**config.mk**
```make
export PLATFORM = asap7
export DESIGN_NAME = pipe_ctrl_unit_flat
export DESIGN_NICKNAME = d
export VERILOG_FILES = /design/src/rtl/pipe_ctrl_pkg.sv /design/src/rtl/pipe_ctrl_unit_if.sv /design/src/rtl/pipe_ctrl_unit_ctrl_decode.sv /design/src/rtl/pipe_ctrl_unit.sv /design/src/flat_wrapper.sv
export SDC_FILE = /design/constraint.sdc
export NUM_CORES = 1
export LEC_CHECK = 0
export BUFFER_PORTS_ARGS = -buffer_cell BUFx2_ASAP7_75t_R
export CORE_MARGIN = 1
export CORE_UTILIZATION = 45
export CORNER = TC
export DETAILED_ROUTE_END_ITERATION = 7
export HOLD_SLACK_MARGIN = 10.0
export PLACE_DENSITY = 0.84
export SYNTH_ARGS = -nofsm -noshare
export SYNTH_HDL_FRONTEND = slang
export SYNTH_SLANG_ARGS = --single-unit
```
**constraint.sdc**
```tcl
# times in ps, capacitances in fF
create_clock -name clk_i -period 280 [get_ports clk_i]
set_input_delay 42 -clock clk_i [delete_from_list [all_inputs] [get_ports clk_i]]
set_output_delay 42 -clock clk_i [all_outputs]
set_load 1 [all_outputs]
```
**src/rtl/pipe_ctrl_pkg.sv**
```systemverilog
// Shared encodings and control-bundle types for the pipelined control unit.
// Bundles nest per stage so each pipeline register keeps only what it still needs.
package pipe_ctrl_pkg;

  localparam logic [6:0] OP_R    = 7'b0110011;
  localparam logic [6:0] OP_IALU = 7'b0010011;
  localparam logic [6:0] OP_LW   = 7'b0000011;
  localparam logic [6:0] OP_SW   = 7'b0100011;
  localparam logic [6:0] OP_BEQ  = 7'b1100011;
  localparam logic [6:0] OP_JAL  = 7'b1101111;

  localparam logic [1:0] ALUOP_ADD = 2'b00;
  localparam logic [1:0] ALUOP_SUB = 2'b01;
  localparam logic [1:0] ALUOP_R   = 2'b10;
  localparam logic [1:0] ALUOP_I   = 2'b11;

  localparam logic [1:0] WB_ALU = 2'b00;
  localparam logic [1:0] WB_MEM = 2'b01;
  localparam logic [1:0] WB_PC4 = 2'b10;

  typedef struct packed {
    logic       reg_write;
    logic [1:0] wb_sel;
  } wb_ctrl_t;

  typedef struct packed {
    logic     mem_read;
    logic     mem_write;
    wb_ctrl_t w;
  } mem_ctrl_t;

  typedef struct packed {
    logic [1:0] alu_op;
    logic       alu_src;
    mem_ctrl_t  m;
  } ex_ctrl_t;

  typedef struct packed {
    logic     branch;
    logic     jump;
    ex_ctrl_t ex;
  } ctrl_bundle_t;

  localparam ctrl_bundle_t CTRL_NOP = '0;

  // Formats whose rs2 field is immediate bits must not trigger a load-use stall.
  function automatic logic uses_rs2(input logic [6:0] op);
    return !(op == OP_IALU || op == OP_LW || op == OP_JAL);
  endfunction

endpackage

```
**src/rtl/pipe_ctrl_unit_if.sv**
```systemverilog
// ID-stage inputs and per-stage control outputs of the pipeline control unit.
interface pipe_ctrl_if #(
  parameter int REG_AW  = 5,
  parameter int ALUOP_W = 2
);
  logic [6:0]         op_i;
  logic [REG_AW-1:0]  rs1_i;
  logic [REG_AW-1:0]  rs2_i;
  logic [REG_AW-1:0]  rd_i;
  logic               br_taken_i;
  logic               freeze_i;
  logic               pc_write_o;
  logic               ifid_write_o;
  logic               ifid_flush_o;
  logic               branch_o;
  logic               jump_o;
  logic [ALUOP_W-1:0] ex_alu_op_o;
  logic               ex_alu_src_o;
  logic [REG_AW-1:0]  ex_rd_o;
  logic               mem_read_o;
  logic               mem_write_o;
  logic [REG_AW-1:0]  mem_rd_o;
  logic               wb_reg_write_o;
  logic [1:0]         wb_sel_o;
  logic [REG_AW-1:0]  wb_rd_o;

  modport master (
    output op_i, rs1_i, rs2_i, rd_i, br_taken_i, freeze_i,
    input  pc_write_o, ifid_write_o, ifid_flush_o, branch_o, jump_o,
    input  ex_alu_op_o, ex_alu_src_o, ex_rd_o,
    input  mem_read_o, mem_write_o, mem_rd_o,
    input  wb_reg_write_o, wb_sel_o, wb_rd_o
  );

  modport slave (
    input  op_i, rs1_i, rs2_i, rd_i, br_taken_i, freeze_i,
    output pc_write_o, ifid_write_o, ifid_flush_o, branch_o, jump_o,
    output ex_alu_op_o, ex_alu_src_o, ex_rd_o,
    output mem_read_o, mem_write_o, mem_rd_o,
    output wb_reg_write_o, wb_sel_o, wb_rd_o
  );
endinterface

```
**src/rtl/pipe_ctrl_unit_ctrl_decode.sv**
```systemverilog
// Combinational RV32 opcode decoder producing the full control bundle for ID.
module ctrl_decode
  import pipe_ctrl_pkg::*;
#(
  parameter int JAL_EN = 0
) (
  input  logic [6:0]   op,
  output ctrl_bundle_t ctrl,
  output logic         use_rs2
);

  always_comb begin
    ctrl    = CTRL_NOP;
    use_rs2 = uses_rs2(op);
    case (op)
      OP_R: begin
        ctrl.ex.m.w.reg_write = 1'b1;
        ctrl.ex.alu_op        = ALUOP_R;
      end
      OP_IALU: begin
        ctrl.ex.m.w.reg_write = 1'b1;
        ctrl.ex.alu_src       = 1'b1;
        ctrl.ex.alu_op        = ALUOP_I;
      end
      OP_LW: begin
        ctrl.ex.m.w.reg_write = 1'b1;
        ctrl.ex.alu_src       = 1'b1;
        ctrl.ex.m.mem_read    = 1'b1;
        ctrl.ex.m.w.wb_sel    = WB_MEM;
        ctrl.ex.alu_op        = ALUOP_ADD;
      end
      OP_SW: begin
        ctrl.ex.alu_src    = 1'b1;
        ctrl.ex.m.mem_write = 1'b1;
        ctrl.ex.alu_op     = ALUOP_ADD;
      end
      OP_BEQ: begin
        ctrl.branch    = 1'b1;
        ctrl.ex.alu_op = ALUOP_SUB;
      end
      OP_JAL: begin
        if (JAL_EN != 0) begin
          ctrl.jump             = 1'b1;
          ctrl.ex.m.w.reg_write = 1'b1;
          ctrl.ex.m.w.wb_sel    = WB_PC4;
        end
      end
      default: ;
    endcase
  end

endmodule

```
**src/rtl/pipe_ctrl_unit.sv**
```systemverilog
// Pipelined control unit: ID decode, ID/EX, EX/MEM, MEM/WB control registers,
// load-use stall with bubble insertion, branch/jump flush and global freeze.
module pipe_ctrl_unit
  import pipe_ctrl_pkg::*;
#(
  parameter int REG_AW  = 5,
  parameter int ALUOP_W = 2,
  parameter int JAL_EN  = 0
) (
  input logic        clk_i,
  input logic        rst_i,
  pipe_ctrl_if.slave bus
);

  ctrl_bundle_t      id_c;
  logic              id_use_rs2;
  ex_ctrl_t          ex_c;
  mem_ctrl_t         mem_c;
  wb_ctrl_t          wb_c;
  logic [REG_AW-1:0] ex_rd, mem_rd, wb_rd;
  logic              hazard;

  ctrl_decode #(.JAL_EN(JAL_EN)) u_decode (
    .op      (bus.op_i),
    .ctrl    (id_c),
    .use_rs2 (id_use_rs2)
  );

  // x0 never carries a real value, so a load into x0 cannot create a dependency.
  assign hazard = ex_c.m.mem_read && (ex_rd != '0) &&
                  ((ex_rd == bus.rs1_i) || (id_use_rs2 && (ex_rd == bus.rs2_i)));

  assign bus.pc_write_o   = !bus.freeze_i && !hazard;
  assign bus.ifid_write_o = !bus.freeze_i && !hazard;
  assign bus.ifid_flush_o = (bus.br_taken_i || id_c.jump) && !hazard && !bus.freeze_i;
  assign bus.branch_o     = id_c.branch;
  assign bus.jump_o       = id_c.jump;

  // Bubbles carry rd=0 so forwarding comparators downstream never hit them.
  always_ff @(posedge clk_i or posedge rst_i) begin
    if (rst_i) begin
      ex_c   <= '0;
      mem_c  <= '0;
      wb_c   <= '0;
      ex_rd  <= '0;
      mem_rd <= '0;
      wb_rd  <= '0;
    end else if (!bus.freeze_i) begin
      ex_c   <= hazard ? CTRL_NOP.ex : id_c.ex;
      ex_rd  <= hazard ? '0 : bus.rd_i;
      mem_c  <= ex_c.m;
      mem_rd <= ex_rd;
      wb_c   <= mem_c.w;
      wb_rd  <= mem_rd;
    end
  end

  assign bus.ex_alu_op_o    = ALUOP_W'(ex_c.alu_op);
  assign bus.ex_alu_src_o   = ex_c.alu_src;
  assign bus.ex_rd_o        = ex_rd;
  assign bus.mem_read_o     = mem_c.mem_read;
  assign bus.mem_write_o    = mem_c.mem_write;
  assign bus.mem_rd_o       = mem_rd;
  assign bus.wb_reg_write_o = wb_c.reg_write;
  assign bus.wb_sel_o       = wb_c.wb_sel;
  assign bus.wb_rd_o        = wb_rd;

endmodule

```
**src/flat_wrapper.sv**
```systemverilog
// flat-port wrapper written by rule: the top's interface ports become plain ports
module pipe_ctrl_unit_flat import pipe_ctrl_pkg::*;
#(
  parameter int REG_AW  = 5,
  parameter int ALUOP_W = 2,
  parameter int JAL_EN  = 0
)
  (clk_i, rst_i, bus_op_i, bus_rs1_i, bus_rs2_i, bus_rd_i, bus_br_taken_i, bus_freeze_i, bus_pc_write_o, bus_ifid_write_o, bus_ifid_flush_o, bus_branch_o, bus_jump_o, bus_ex_alu_op_o, bus_ex_alu_src_o, bus_ex_rd_o, bus_mem_read_o, bus_mem_write_o, bus_mem_rd_o, bus_wb_reg_write_o, bus_wb_sel_o, bus_wb_rd_o);
  pipe_ctrl_if #(.REG_AW(REG_AW), .ALUOP_W(ALUOP_W)) bus_i ();
  input logic clk_i;
  input logic rst_i;
  input wire logic [$bits(bus_i.op_i)-1:0] bus_op_i;
  input wire logic [$bits(bus_i.rs1_i)-1:0] bus_rs1_i;
  input wire logic [$bits(bus_i.rs2_i)-1:0] bus_rs2_i;
  input wire logic [$bits(bus_i.rd_i)-1:0] bus_rd_i;
  input wire logic [$bits(bus_i.br_taken_i)-1:0] bus_br_taken_i;
  input wire logic [$bits(bus_i.freeze_i)-1:0] bus_freeze_i;
  output wire logic [$bits(bus_i.pc_write_o)-1:0] bus_pc_write_o;
  output wire logic [$bits(bus_i.ifid_write_o)-1:0] bus_ifid_write_o;
  output wire logic [$bits(bus_i.ifid_flush_o)-1:0] bus_ifid_flush_o;
  output wire logic [$bits(bus_i.branch_o)-1:0] bus_branch_o;
  output wire logic [$bits(bus_i.jump_o)-1:0] bus_jump_o;
  output wire logic [$bits(bus_i.ex_alu_op_o)-1:0] bus_ex_alu_op_o;
  output wire logic [$bits(bus_i.ex_alu_src_o)-1:0] bus_ex_alu_src_o;
  output wire logic [$bits(bus_i.ex_rd_o)-1:0] bus_ex_rd_o;
  output wire logic [$bits(bus_i.mem_read_o)-1:0] bus_mem_read_o;
  output wire logic [$bits(bus_i.mem_write_o)-1:0] bus_mem_write_o;
  output wire logic [$bits(bus_i.mem_rd_o)-1:0] bus_mem_rd_o;
  output wire logic [$bits(bus_i.wb_reg_write_o)-1:0] bus_wb_reg_write_o;
  output wire logic [$bits(bus_i.wb_sel_o)-1:0] bus_wb_sel_o;
  output wire logic [$bits(bus_i.wb_rd_o)-1:0] bus_wb_rd_o;
  assign bus_i.op_i = bus_op_i;
  assign bus_i.rs1_i = bus_rs1_i;
  assign bus_i.rs2_i = bus_rs2_i;
  assign bus_i.rd_i = bus_rd_i;
  assign bus_i.br_taken_i = bus_br_taken_i;
  assign bus_i.freeze_i = bus_freeze_i;
  assign bus_pc_write_o = bus_i.pc_write_o;
  assign bus_ifid_write_o = bus_i.ifid_write_o;
  assign bus_ifid_flush_o = bus_i.ifid_flush_o;
  assign bus_branch_o = bus_i.branch_o;
  assign bus_jump_o = bus_i.jump_o;
  assign bus_ex_alu_op_o = bus_i.ex_alu_op_o;
  assign bus_ex_alu_src_o = bus_i.ex_alu_src_o;
  assign bus_ex_rd_o = bus_i.ex_rd_o;
  assign bus_mem_read_o = bus_i.mem_read_o;
  assign bus_mem_write_o = bus_i.mem_write_o;
  assign bus_mem_rd_o = bus_i.mem_rd_o;
  assign bus_wb_reg_write_o = bus_i.wb_reg_write_o;
  assign bus_wb_sel_o = bus_i.wb_sel_o;
  assign bus_wb_rd_o = bus_i.wb_rd_o;
  pipe_ctrl_unit #(.REG_AW(REG_AW), .ALUOP_W(ALUOP_W), .JAL_EN(JAL_EN)) u_core (.clk_i(clk_i), .rst_i(rst_i), .bus(bus_i));
endmodule
```
* Word level (Yosys, flattened, before mapping)
Cells that the tools add are included.
** Word-level totals
- Bits of input ports :: 26
- Register bits after elaboration :: 31
- Word-level logic and storage cells :: 47
** Operators by class
- Multiplexer cells :: 9
- Reduce and logical (&&, ||, !) cells :: 15
- Equality and inequality tests :: 8
** Operators with widths (number)
- 7-bit by 6-bit == test with 1-bit output, second input constant :: 2
- 7-bit == test, second input constant :: 2
- 5-bit == test :: 2
- 8-bit 2-to-1 mux :: 1
- 7-bit by 2-bit == test with 1-bit output, second input constant :: 1
- 7-bit by 5-bit == test with 1-bit output, second input constant :: 1
- 1-bit logical AND :: 6
- 1-bit 2-to-1 mux :: 6
- 2-bit case mux with 3 select lines :: 1
- 3-bit OR reduction :: 2
- 5-bit 2-to-1 mux :: 1
- 5-bit nonzero test :: 1
- 1-bit zero test :: 3
- 1-bit logical OR :: 3

* Logic depth before layout (Yosys ltp)
Gate-level depths: netlist of the first run.
- Depth after elaboration :: 10
- Depth in mapped cells :: 7

* Modules after synthesis
Synthesis of the first run repeated with hierarchy kept, for this count alone.
** Unflattened totals
- Cells, all modules :: 190
- Area, all modules :: 26.157 sq um
** Modules (own cells, without submodules)
- pipe_ctrl_unit :: area each 23.970 sq um, cells an instance 167, times used 1
- ctrl_decode :: area each 2.187 sq um, cells an instance 23, times used 1

* Worst setup path before layout of the first run
OpenSTA, ideal clock, no wires.
- Kind :: register to output
- Start :: register u_core.ex_rd[3], in the netlist u_core.bus.ex_rd_o[3]
- End :: output port bus_pc_write_o
- Cell stages (with the launch flop) :: 8
- Data arrival time :: 260.0 ps
- Setup slack :: -22.0 ps
- Cells stage by stage :: DFFASRHQNx1 > AND5x1 > OR5x1 > OR3x1 > OA21x2 > BUFx6f > AND2x2 > BUFx2
** On the way
- Cells in the longest elaborated chain, start to end :: 6
- Elaborated cells on any way between the ends :: 9
- Classes of those cells :: eq/ne: 2; reduce/logical: 7
** RTL lines
- from (decl) :: RTL line pipe_ctrl_unit.sv:20 : logic [REG_AW-1:0] ex_rd, mem_rd, wb_rd;
- from (signal assigned) :: RTL line pipe_ctrl_unit.sv:50 : ex_rd <= hazard ? '0 : bus.rd_i;
- 5-bit == test :: RTL line pipe_ctrl_unit.sv:31 : ((ex_rd == bus.rs1_i) || (id_use_rs2 && (ex_rd == bus.rs2_i)));
- 1-bit logical AND :: RTL line pipe_ctrl_unit.sv:31
- 1-bit logical OR :: RTL line pipe_ctrl_unit.sv:31
- 1-bit logical AND * :: RTL line pipe_ctrl_unit.sv:30 : assign hazard = ex_c.m.mem_read && (ex_rd != '0) &&
- 1-bit zero test *
- 1-bit logical AND *
- to (decl) :: RTL line flat_wrapper.sv:18 : output wire logic [$bits(bus_i.pc_write_o)-1:0] bus_pc_write_o;
Mark *: on every way between the ends. The rest lies on a longest branch, timed or not.

* Worst setup path after layout of the first run
- Start :: register u_core.ex_rd[0], in the netlist u_core.bus.ex_rd_o[0]
- End :: output port bus_ifid_write_o
** On the way
- Cells in the longest elaborated chain, start to end :: 6
- Elaborated cells on any way between the ends :: 9
- Classes of those cells :: eq/ne: 2; reduce/logical: 7
** RTL lines
- 5-bit == test :: RTL line pipe_ctrl_unit.sv:31
- 1-bit logical AND :: RTL line pipe_ctrl_unit.sv:31
- 1-bit logical OR :: RTL line pipe_ctrl_unit.sv:31
- 1-bit logical AND * :: RTL line pipe_ctrl_unit.sv:30
- 1-bit zero test * :: RTL line pipe_ctrl_unit.sv:34 : assign bus.ifid_write_o = !bus.freeze_i && !hazard;
- 1-bit logical AND * :: RTL line pipe_ctrl_unit.sv:34
- to (decl) :: RTL line flat_wrapper.sv:19 : output wire logic [$bits(bus_i.ifid_write_o)-1:0] bus_ifid_write_o;
Marked as above.

==> results of run 1 <==
[report_power, final]
part / internal, W / switching, W / total (W)
logic: 0.0000358 / 0.0000290 / 0.0000648
registers: 0.0000929 / 0.00000722 / 0.000100
clock network: 0.0000231 / 0.0000315 / 0.0000546
total: 0.000152 / 0.0000677 / 0.000219
[routing by layer]
layer | track usage | vias to the layer above | share of wire
M1 | - | 598 | -
M2 | 0.133 | 775 | 0.38
M3 | 0.123 | 89 | 0.44
M4 | 0.0367 | 22 | 0.13
M5 | 0.0256 | 0 | 0.049
M6 | 0 | 0 | 0
M7 | 0 | - | 0
[sequential cells by signal (all words and copies together), names as in the netlist]
register / count
u_core.ex_c: 3
u_core.bus.wb_sel_o: 1
u_core.bus.ex_alu_op_o: 2
u_core.mem_c: 2
u_core.bus.wb_rd_o: 5
u_core.bus.wb_reg_write_o: 1
u_core.bus.ex_alu_src_o: 1
u_core.bus.mem_rd_o: 5
u_core.bus.mem_write_o: 1
u_core.bus.ex_rd_o: 5
[worst max-delay path, delay by kind of cell, from the launching register on]
kind	cells	cell delay, ps
XOR/XNOR	1	29
AO/OA/AOI/OAI	1	24
flip-flops	1	84
AND/OR/NAND/NOR	3	100
buffers and inverters	1	18
[final timing paths]
kind / start / endpoint / slack [ps] / depth (start not counted)
worst min-delay path: rst_i / u_core.bus.wb_sel_o[0] / 14 / 3
worst max-delay path: u_core.bus.ex_rd_o[0] / bus_ifid_write_o / -68 / 6
max in group asynchronous: rst_i / u_core.bus.ex_alu_src_o / 236 / 3
min in group clk_i: bus_rd_i[3] / u_core.bus.ex_rd_o[3] / 18 / 3
worst max register to register: u_core.bus.ex_rd_o[0] / u_core.ex_c[3] / 3 / 6
worst min register to register: u_core.mem_c[0] / u_core.mem_c[0] / 65 / 2
[cell families after synthesis]
logic type      Yosys count
flops                    26
simple gates             37
xor+xnor                 10
buf+inv                  44
compound gates           31
other cells               2
[area by class of cell]
class,instances,area share
clock buffer,4,0.0143
inverter,33,0.0526
multi-input combinational,78,0.316
sequential,26,0.359
tap,48,0.0510
tie,28,0.0446
timing repair buffer,59,0.163
[layout by cell type, fill, tap and decap left out, types with 2 or more instances in the layout]
cell,synthesis,layout
BUFx2,10,51
INVx1,33,33
DFFASRHQNx1,26,26
TIEHIx1,1,26
OA21x2,17,17
NAND2x1,16,16
BUFx3,0,11
AND2x2,9,8
AO22x2,7,7
XNOR2x2,5,5
AND3x1,4,4
AO32x1,4,4
XNOR2x1,3,3
AND4x1,2,2
OA211x2,2,2
XOR2x2,2,2
OR5x1,2,2
TIELOx1,1,2
[metrics by stage]
| step | TNS, ps | power [W] | instances | hold slack [ps] | utilization |
|---|---|---|---|---|---|
| CTS | -213 | 0.000221 | 276 | 15.5 | 0.627 |
| floorplan | -18.0 | 0.000145 | 176 | 65.3 | - |
| finish | -204 | 0.000219 | 276 | 14.0 | 0.628 |
| global route | -232 | 0.000228 | 276 | 14.8 | 0.628 |
| detailed placement | -29.7 | 0.000168 | 272 | 68.5 | 0.618 |
| global placement | -19.5 | 0.000167 | 272 | 67.5 | 0.618 |
[timing repair]
item                       in CTS  in global routing
resized for setup               1                  2
pin swaps                       1                  1
setup endpoints to repair       3                  4
setup buffers                   0                  0
==> impl_metrics.py, run 1 <==
metrics = {
    "sta": {
        "rsz0062_at_grt": "yes",
        "fin_ws_ps": -68.5,
        "layout_min_cycle_time_ps": 348,
        "clock_skew_ps": 5.19,
        "hold_viol_final": 0,
        "worst_pin_slew_ps": 102,
        "drv_slew": 0,
        "max_freq_mhz": 2870,
        "post-route-period-util": 1.24,
        "slew_headroom": 0.680,
        "setup_violations": 3,
    },
    "yosys": {
        "synth_top_area_cell": "DFFASRHQNx1",
        "ys_ff_latch": 26,
        "yosysTopAreaCellShare": 0.472,
        "synth_compound_area_frac": 0.172,
        "synthFlopType": "DFFASRHQNx1",
        "synthTopCellsByArea": "DFFASRHQNx1, OA21x2, INVx1",
        "netlist_area_um2": 20.9,
        "yosys_warnings": 1,
        "synth.cells.most_frequent": "INVx1, DFFASRHQNx1, OA21x2",
        "synth-xor-area-share": 0.0789,
        "yosys.area_share.adder": 0,
        "synth_comb_area_leader": "compound AO/OA/AOI/OAI gates",
        "syn_avg_cell_area_um2": 0.139,
        "yosysSeqAreaShare": 0.472,
        "yosysMostFrequentCell": "INVx1",
        "synthDistinctLibCells": 23,
        "synthSimpleGateAreaFrac": 0.161,
        "synthCells": 150,
        "async_flop_share": 1.00,
    },
    "drt": {
        "viasPerCell": 5.38,
        "wl_per_cell_um": 1.41,
        "drcViolationCount": 0,
        "wl_m3_um": 172,
        "wl_m4_um": 51,
        "drtIter0Drc": 45,
        "wl_m2_um": 146,
        "first_pass_iters": 2,
        "vias": 1484,
        "ant_nets": 0,
        "drt-total-wl_um": 389,
    },
    "grt": {
        "grt_max_degree": 27,
        "gr-usage-all-layers": 0.0647,
        "grt-ovfl-total": 0,
        "grt_pass1_vias": 1476,
        "grt_pass1_wl_um": 641,
    },
    "pwr": {
        "powerDensity_mw_per_mm2": 7990,
        "peakVddDrop_mv": 2.03,
        "leakagePower_nw": 18.1,
    },
    "worst_hold_path": {
        "min_path_type": "in -> async",
    },
    "worst_setup_path": {
        "crit_path_top_delay_cell": "DFFASRHQNx1",
        "worst-path-max-fanout": 4,
        "cp_data_required_time_ps": 238,
        "arrival_ps": 306,
        "critPathKind": "reg -> out",
        "cp-start-kind": "flop",
        "slowest_delay_ps": 84,
        "endpoint_kind": "primary output",
        "worstPathCellList": "XNOR2x1 -> OR5x1 -> OR3x1 -> OA21x2 -> AND2x4 -> BUFx3",
    },
    "place": {
        "dp_hpwl_um": 334,
        "gp_congestion": 0.497,
        "port_buffers": 51,
        "place_area_um2": 27.0,
        "pre_cts_slack_ps": -10.6,
    },
    "flow_run": {
        "drv_cap": 0,
    },
    "layout": {
        "syn_to_final_growth_pct": 31.5,
        "fillCellCount": 250,
        "n_antenna_cell": 0,
        "regArea_um2": 9.86,
        "final_area_um2": 27.5,
        "nNetsFinal": 255,
        "layout-drive-gt1-share": 0.461,
        "multi_input_area_um2": 8.68,
    },
    "floorplan": {
        "core_um2": 43.7,
        "start_util": 0.477,
        "dieArea_um2": 77.6,
        "die_w_um": 8.81,
        "rows": 24,
        "die_h_um": 8.81,
        "ios": 54,
    },
    "clock_network": {
        "clk_pin_slew_ps": 43,
        "cts_tree": "built",
        "clk_latency_ps": 50,
        "cts-root-buf": "BUFx2",
        "clkSinkCount": 26,
        "numCtsBuffers": 3,
        "h-tree-depth": 1,
        "ctsHoldBuffers": 0,
        "ctsLongestPathBuffers": 2,
    },
    "run_status": {
        "violations": "setup timing",
        "status": "complete, but fails checks",
    },
}
Note: power is estimated with default switching activity, not from simulation.
==> run 2: changes to the inputs <==
--- a/config.mk
+++ b/config.mk
@@ -7,11 +7,12 @@
 export LEC_CHECK = 0
 export BUFFER_PORTS_ARGS = -buffer_cell BUFx2_ASAP7_75t_R
 export CORE_MARGIN = 1
-export CORE_UTILIZATION = 45
+export CORE_UTILIZATION = 46
 export CORNER = TC
 export DETAILED_ROUTE_END_ITERATION = 7
 export HOLD_SLACK_MARGIN = 10.0
-export PLACE_DENSITY = 0.84
+export PLACE_DENSITY = 0.86
+export SKIP_CTS_REPAIR_TIMING = 1
 export SYNTH_ARGS = -nofsm -noshare
 export SYNTH_HDL_FRONTEND = slang
 export SYNTH_SLANG_ARGS = --single-unit
==> impl_metrics.py, run 2 (synthesis gave the netlist of run 1 again) <==
metrics = {
    "grt": {
        "m2_usage": 0.136,
        "grt_busiest_layer": "M2",
        "use_m4": 0.0332,
        "grt_pass1_vias": 1495,
        "grt_max_degree": 27,
        "use_m3": 0.128,
        "grt_pass1_wl_um": 644,
        "grt-ovfl-total": 0,
        "gr-usage-all-layers": 0.0653,
    },
    "drt": {
        "drtIter0Drc": 19,
        "wl_per_cell_um": 1.42,
        "drcViolationCount": 0,
        "vias": 1501,
        "viasPerCell": 5.42,
        "ant_nets": 0,
        "drt-total-wl_um": 393,
        "first_pass_iters": 4,
    },
    "clock_network": {
        "cts_tree": "built",
        "clkSinkCount": 26,
        "clk_pin_slew_ps": 45,
        "cts-root-buf": "BUFx2",
        "h-tree-depth": 1,
        "ctsLongestPathBuffers": 2,
        "numCtsBuffers": 3,
        "clk_latency_ps": 51,
    },
    "worst_setup_path": {
        "endpoint_kind": "primary output",
        "cp-start-kind": "flop",
        "r2r_setup_slack_ps": -9,
        "arrival_ps": 309,
        "cp_data_required_time_ps": 238,
        "crit_path_top_delay_cell": "DFFASRHQNx1",
        "critPathKind": "reg -> out",
        "worst-path-max-fanout": 4,
        "worstPathCellList": "AND5x1 -> OR5x1 -> OR3x1 -> OA21x2 -> AND2x4 -> BUFx3",
        "slowest_delay_ps": 84,
    },
    "run_status": {
        "status": "complete, but fails checks",
        "violations": "setup timing",
    },
    "layout": {
        "multi_input_area_um2": 8.68,
        "regArea_um2": 9.86,
        "layout_common_cells": "BUFx2, INVx1, DFFASRHQNx1, TIEHIx1, OA21x2",
        "fillCellCount": 256,
        "layout-drive-gt1-share": 0.463,
        "final_common_cell": "BUFx2",
        "n_antenna_cell": 0,
        "final_area_um2": 27.5,
        "nNetsFinal": 256,
        "syn_to_final_growth_pct": 31.9,
    },
    "pwr": {
        "leakagePower_nw": 18.4,
        "powerDensity_mw_per_mm2": 7700,
        "peakVddDrop_mv": 2.10,
    },
    "floorplan": {
        "rows": 24,
        "ios": 54,
        "start_util": 0.481,
        "dieArea_um2": 76.3,
        "die_w_um": 8.74,
        "die_h_um": 8.74,
        "core_um2": 43.4,
    },
    "sta": {
        "hold_viol_final": 0,
        "layout_min_cycle_time_ps": 351,
        "setup_violations": 12,
        "worst_pin_slew_ps": 99.6,
        "slew_headroom": 0.689,
        "max_freq_mhz": 2850,
        "clock_skew_ps": 4.83,
        "rsz0062_at_grt": "yes",
        "fin_ws_ps": -70.6,
        "post-route-period-util": 1.25,
        "drv_slew": 0,
    },
    "place": {
        "pre_cts_slack_ps": -10.9,
        "port_buffers": 51,
        "place_area_um2": 27.0,
        "dp_hpwl_um": 327,
        "gp_congestion": 0.489,
    },
    "flow_run": {
        "drv_cap": 0,
    },
    "worst_hold_path": {
        "min_path_type": "in -> async",
    },
}
run 2: final timing paths:
check,from,endpoint,cells past startpoint
setup / recovery,u_core.bus.ex_rd_o[4],bus_ifid_write_o,6
hold / removal,rst_i,u_core.bus.wb_reg_write_o,3
setup reg to reg,u_core.bus.ex_rd_o[4],u_core.bus.ex_alu_src_o,7
hold reg to reg,u_core.ex_c[3],u_core.ex_c[3],2
max in group asynchronous,rst_i,u_core.bus.ex_rd_o[4],3
min in group clk_i,bus_rd_i[0],u_core.bus.ex_rd_o[0],3
run 2: critical path: cells and delay by family, from the launching register on:
kind / cells / cell delay [ps]
buffers and inverters: 1 / 18
AO/OA/AOI/OAI: 1 / 25
flip-flops: 1 / 84
AND/OR/NAND/NOR: 4 / 130
run 2: per-stage QoR:
stage	instances	util	power, W	TNS (ps)	hold slack [ps]
2_1_floorplan	176	-	0.000145	-18.0	65.3
3_3_place_gp	271	0.622	0.000168	-19.3	67.4
3_5_place_dp	271	0.622	0.000169	-30.1	67.9
4_1_cts	275	0.629	0.000213	-226	14.8
5_1_grt	277	0.635	0.000219	-360	13.3
6_report	277	0.635	0.000212	-271	11.4
run 2: per-layer routing:
layer	part of all wire	wire, um
M7	0	0
M2	0.38	149
M4	0.12	46
M3	0.45	176
M5	0.051	20
M6	0	0
run 2: final cells by class:
cell class	count	share of cell area
Timing Repair Buffer	60	0.169
Inverter	33	0.0524
Sequential cell	26	0.358
Tie cell	28	0.0445
Clock inverter	1	0.00265
Clock buffer	3	0.00794
Tap cell	48	0.0508
Multi-Input combinational cell	78	0.315
run 2: where the power goes:
| group | internal, W | total (W) | leakage [nW] | switching, W |
|---|---|---|---|---|
| Clock | 0.0000127 | 0.0000465 | 0.281 | 0.0000337 |
| Combinational | 0.0000362 | 0.0000656 | 13.7 | 0.0000293 |
| Sequential | 0.0000928 | 0.0000999 | 4.43 | 0.00000710 |
==> run 3: changes to the inputs <==
--- a/config.mk
+++ b/config.mk
@@ -9,7 +9,9 @@
 export CORE_MARGIN = 1
 export CORE_UTILIZATION = 46
 export CORNER = TC
+export CTS_CLUSTER_DIAMETER = 40
 export DETAILED_ROUTE_END_ITERATION = 7
+export GPL_TIMING_DRIVEN = 0
 export HOLD_SLACK_MARGIN = 10.0
 export PLACE_DENSITY = 0.86
 export SKIP_CTS_REPAIR_TIMING = 1
==> impl_metrics.py, run 3 (synthesis gave the netlist of run 1 again) <==
metrics = {
    "run_status": {
        "status": "complete, but fails checks",
        "violations": "setup timing",
    },
    "drt": {
        "drt-total-wl_um": 394,
        "drtIter0Drc": 37,
        "drcViolationCount": 0,
        "ant_nets": 0,
        "viasPerCell": 5.55,
        "wl_per_cell_um": 1.39,
        "first_pass_iters": 2,
        "vias": 1575,
    },
    "floorplan": {
        "dieArea_um2": 76.3,
        "rows": 24,
        "die_w_um": 8.74,
        "die_h_um": 8.74,
        "start_util": 0.481,
        "ios": 54,
        "core_um2": 43.4,
    },
    "grt": {
        "grt_pass1_vias": 1542,
        "grt_pass1_wl_um": 652,
        "grt_max_degree": 27,
        "grt-ovfl-total": 0,
        "gr-usage-all-layers": 0.0651,
    },
    "worst_hold_path": {
        "min_path_type": "in -> reg",
    },
    "clock_network": {
        "numCtsBuffers": 3,
        "h-tree-depth": 1,
        "cts_tree": "built",
        "clk_pin_slew_ps": 42,
        "clk_latency_ps": 49,
        "clkSinkCount": 26,
        "ctsLongestPathBuffers": 2,
        "cts-root-buf": "BUFx2",
    },
    "worst_setup_path": {
        "crit_path_top_delay_cell": "DFFASRHQNx1",
        "arrival_ps": 319,
        "worstPathCellList": "BUFx3 -> XNOR2x2 -> OR5x1 -> OA21x2 -> AND2x4 -> BUFx3 -> BUFx3",
        "critPathKind": "reg -> out",
        "slowest_delay_ps": 81,
        "crit_top_cell": "BUFx3",
        "worst-path-max-fanout": 4,
        "cp_data_required_time_ps": 238,
        "crit_buf_inv": 3,
        "cp-start-kind": "flop",
        "endpoint_kind": "primary output",
        "crit_family": "flip-flops",
    },
    "sta": {
        "setup_violations": 10,
        "drv_slew": 0,
        "setup_tns_ps": -340,
        "worst_pin_slew_ps": 221,
        "layout_min_cycle_time_ps": 361,
        "slew_headroom": 0.309,
        "fin_ws_ps": -81.3,
        "rsz0062_at_grt": "yes",
        "clock_skew_ps": 4.24,
        "hold_viol_final": 0,
        "post-route-period-util": 1.29,
        "max_freq_mhz": 2770,
    },
    "pwr": {
        "leakagePower_nw": 19.8,
        "powerDensity_mw_per_mm2": 7380,
        "total_power_w": 0.000208,
        "peakVddDrop_mv": 2.45,
    },
    "layout": {
        "layout-drive-gt1-share": 0.479,
        "n_antenna_cell": 0,
        "fillCellCount": 241,
        "finalCoreUtilization": 0.649,
        "final_common_cell": "BUFx2",
        "nNetsFinal": 264,
        "syn_to_final_growth_pct": 34.9,
        "layout_common_cells": "BUFx2, INVx1, DFFASRHQNx1, TIEHIx1, OA21x2",
    },
    "place": {
        "gp_congestion": 0.491,
        "port_buffers": 51,
        "dp_hpwl_um": 311,
    },
    "flow_run": {
        "drv_cap": 0,
    },
}
[run 3: metrics by stage]
step           instances  cell area (um2)  hold slack [ps]  worst slack, ps
3_3_place_gp         275             27.2             67.4            -46.2
3_5_place_dp         275             27.2             68.5            -48.2
5_1_grt              284             28.2             18.3            -89.9
6_report             284             28.2             19.9            -81.3
2_1_floorplan        176             22.1             65.3            -18.0
4_1_cts              278             27.4             19.0             -112
[run 3: cell type report]
| type | instances | area (um2) | area share |
|---|---|---|---|
| plain buffers | 10 | 0.744 | 0.0264 |
| multi-input cells | 78 | 8.68 | 0.308 |
| tie cells | 28 | 1.22 | 0.0435 |
| clock buffers | 3 | 0.219 | 0.00776 |
| repair buffers | 58 | 4.61 | 0.164 |
| well taps | 48 | 1.40 | 0.0497 |
| flip-flops and latches | 26 | 9.86 | 0.350 |
| inverters | 33 | 1.44 | 0.0512 |
[run 3: worst reg2reg max path, stage by stage (launching register included)]
cell,delay [ps]
DFFASRHQNx1,81
BUFx3,27
XNOR2x2,33
OR5x1,44
OA21x2,29
BUFx6f,20
BUFx3,19
BUFx6f,18
AO22x2,26
[run 3: final timing paths]
kind,from,to,slack [ps],cells past startpoint
setup / recovery,u_core.bus.ex_rd_o[4],bus_pc_write_o,-81,7
hold / removal,bus_rd_i[2],u_core.bus.ex_rd_o[2],20,3
setup reg to reg,u_core.bus.ex_rd_o[4],u_core.bus.ex_rd_o[0],-18,8
min in group asynchronous,rst_i,u_core.bus.wb_sel_o[0],40,2
max in group asynchronous,rst_i,u_core.bus.ex_rd_o[3],200,2
hold reg to reg,u_core.bus.mem_rd_o[2],u_core.bus.mem_rd_o[2],66,2
[run 3: where the power goes]
part / switching [W] / leakage [nW] / total (W) / internal (W)
Combinational: 0.0000289 / 15.2 / 0.0000653 / 0.0000364
Clock: 0.0000309 / 0.205 / 0.0000422 / 0.0000113
Sequential: 0.00000750 / 4.43 / 0.000100 / 0.0000929
Total: 0.0000673 / 19.8 / 0.000208 / 0.000141
[run 3: routing by layer]
metal / track usage / wire, um / up-vias / part of all wire
M1: - / - / 615 / -
M3: 0.124 / 178 / 104 / 0.45
M4: 0.0365 / 50 / 23 / 0.13
M6: 0 / 0 / 0 / 0
M5: 0.0264 / 19 / 0 / 0.048
M2: 0.134 / 146 / 833 / 0.37
M7: 0 / 0 / - / 0
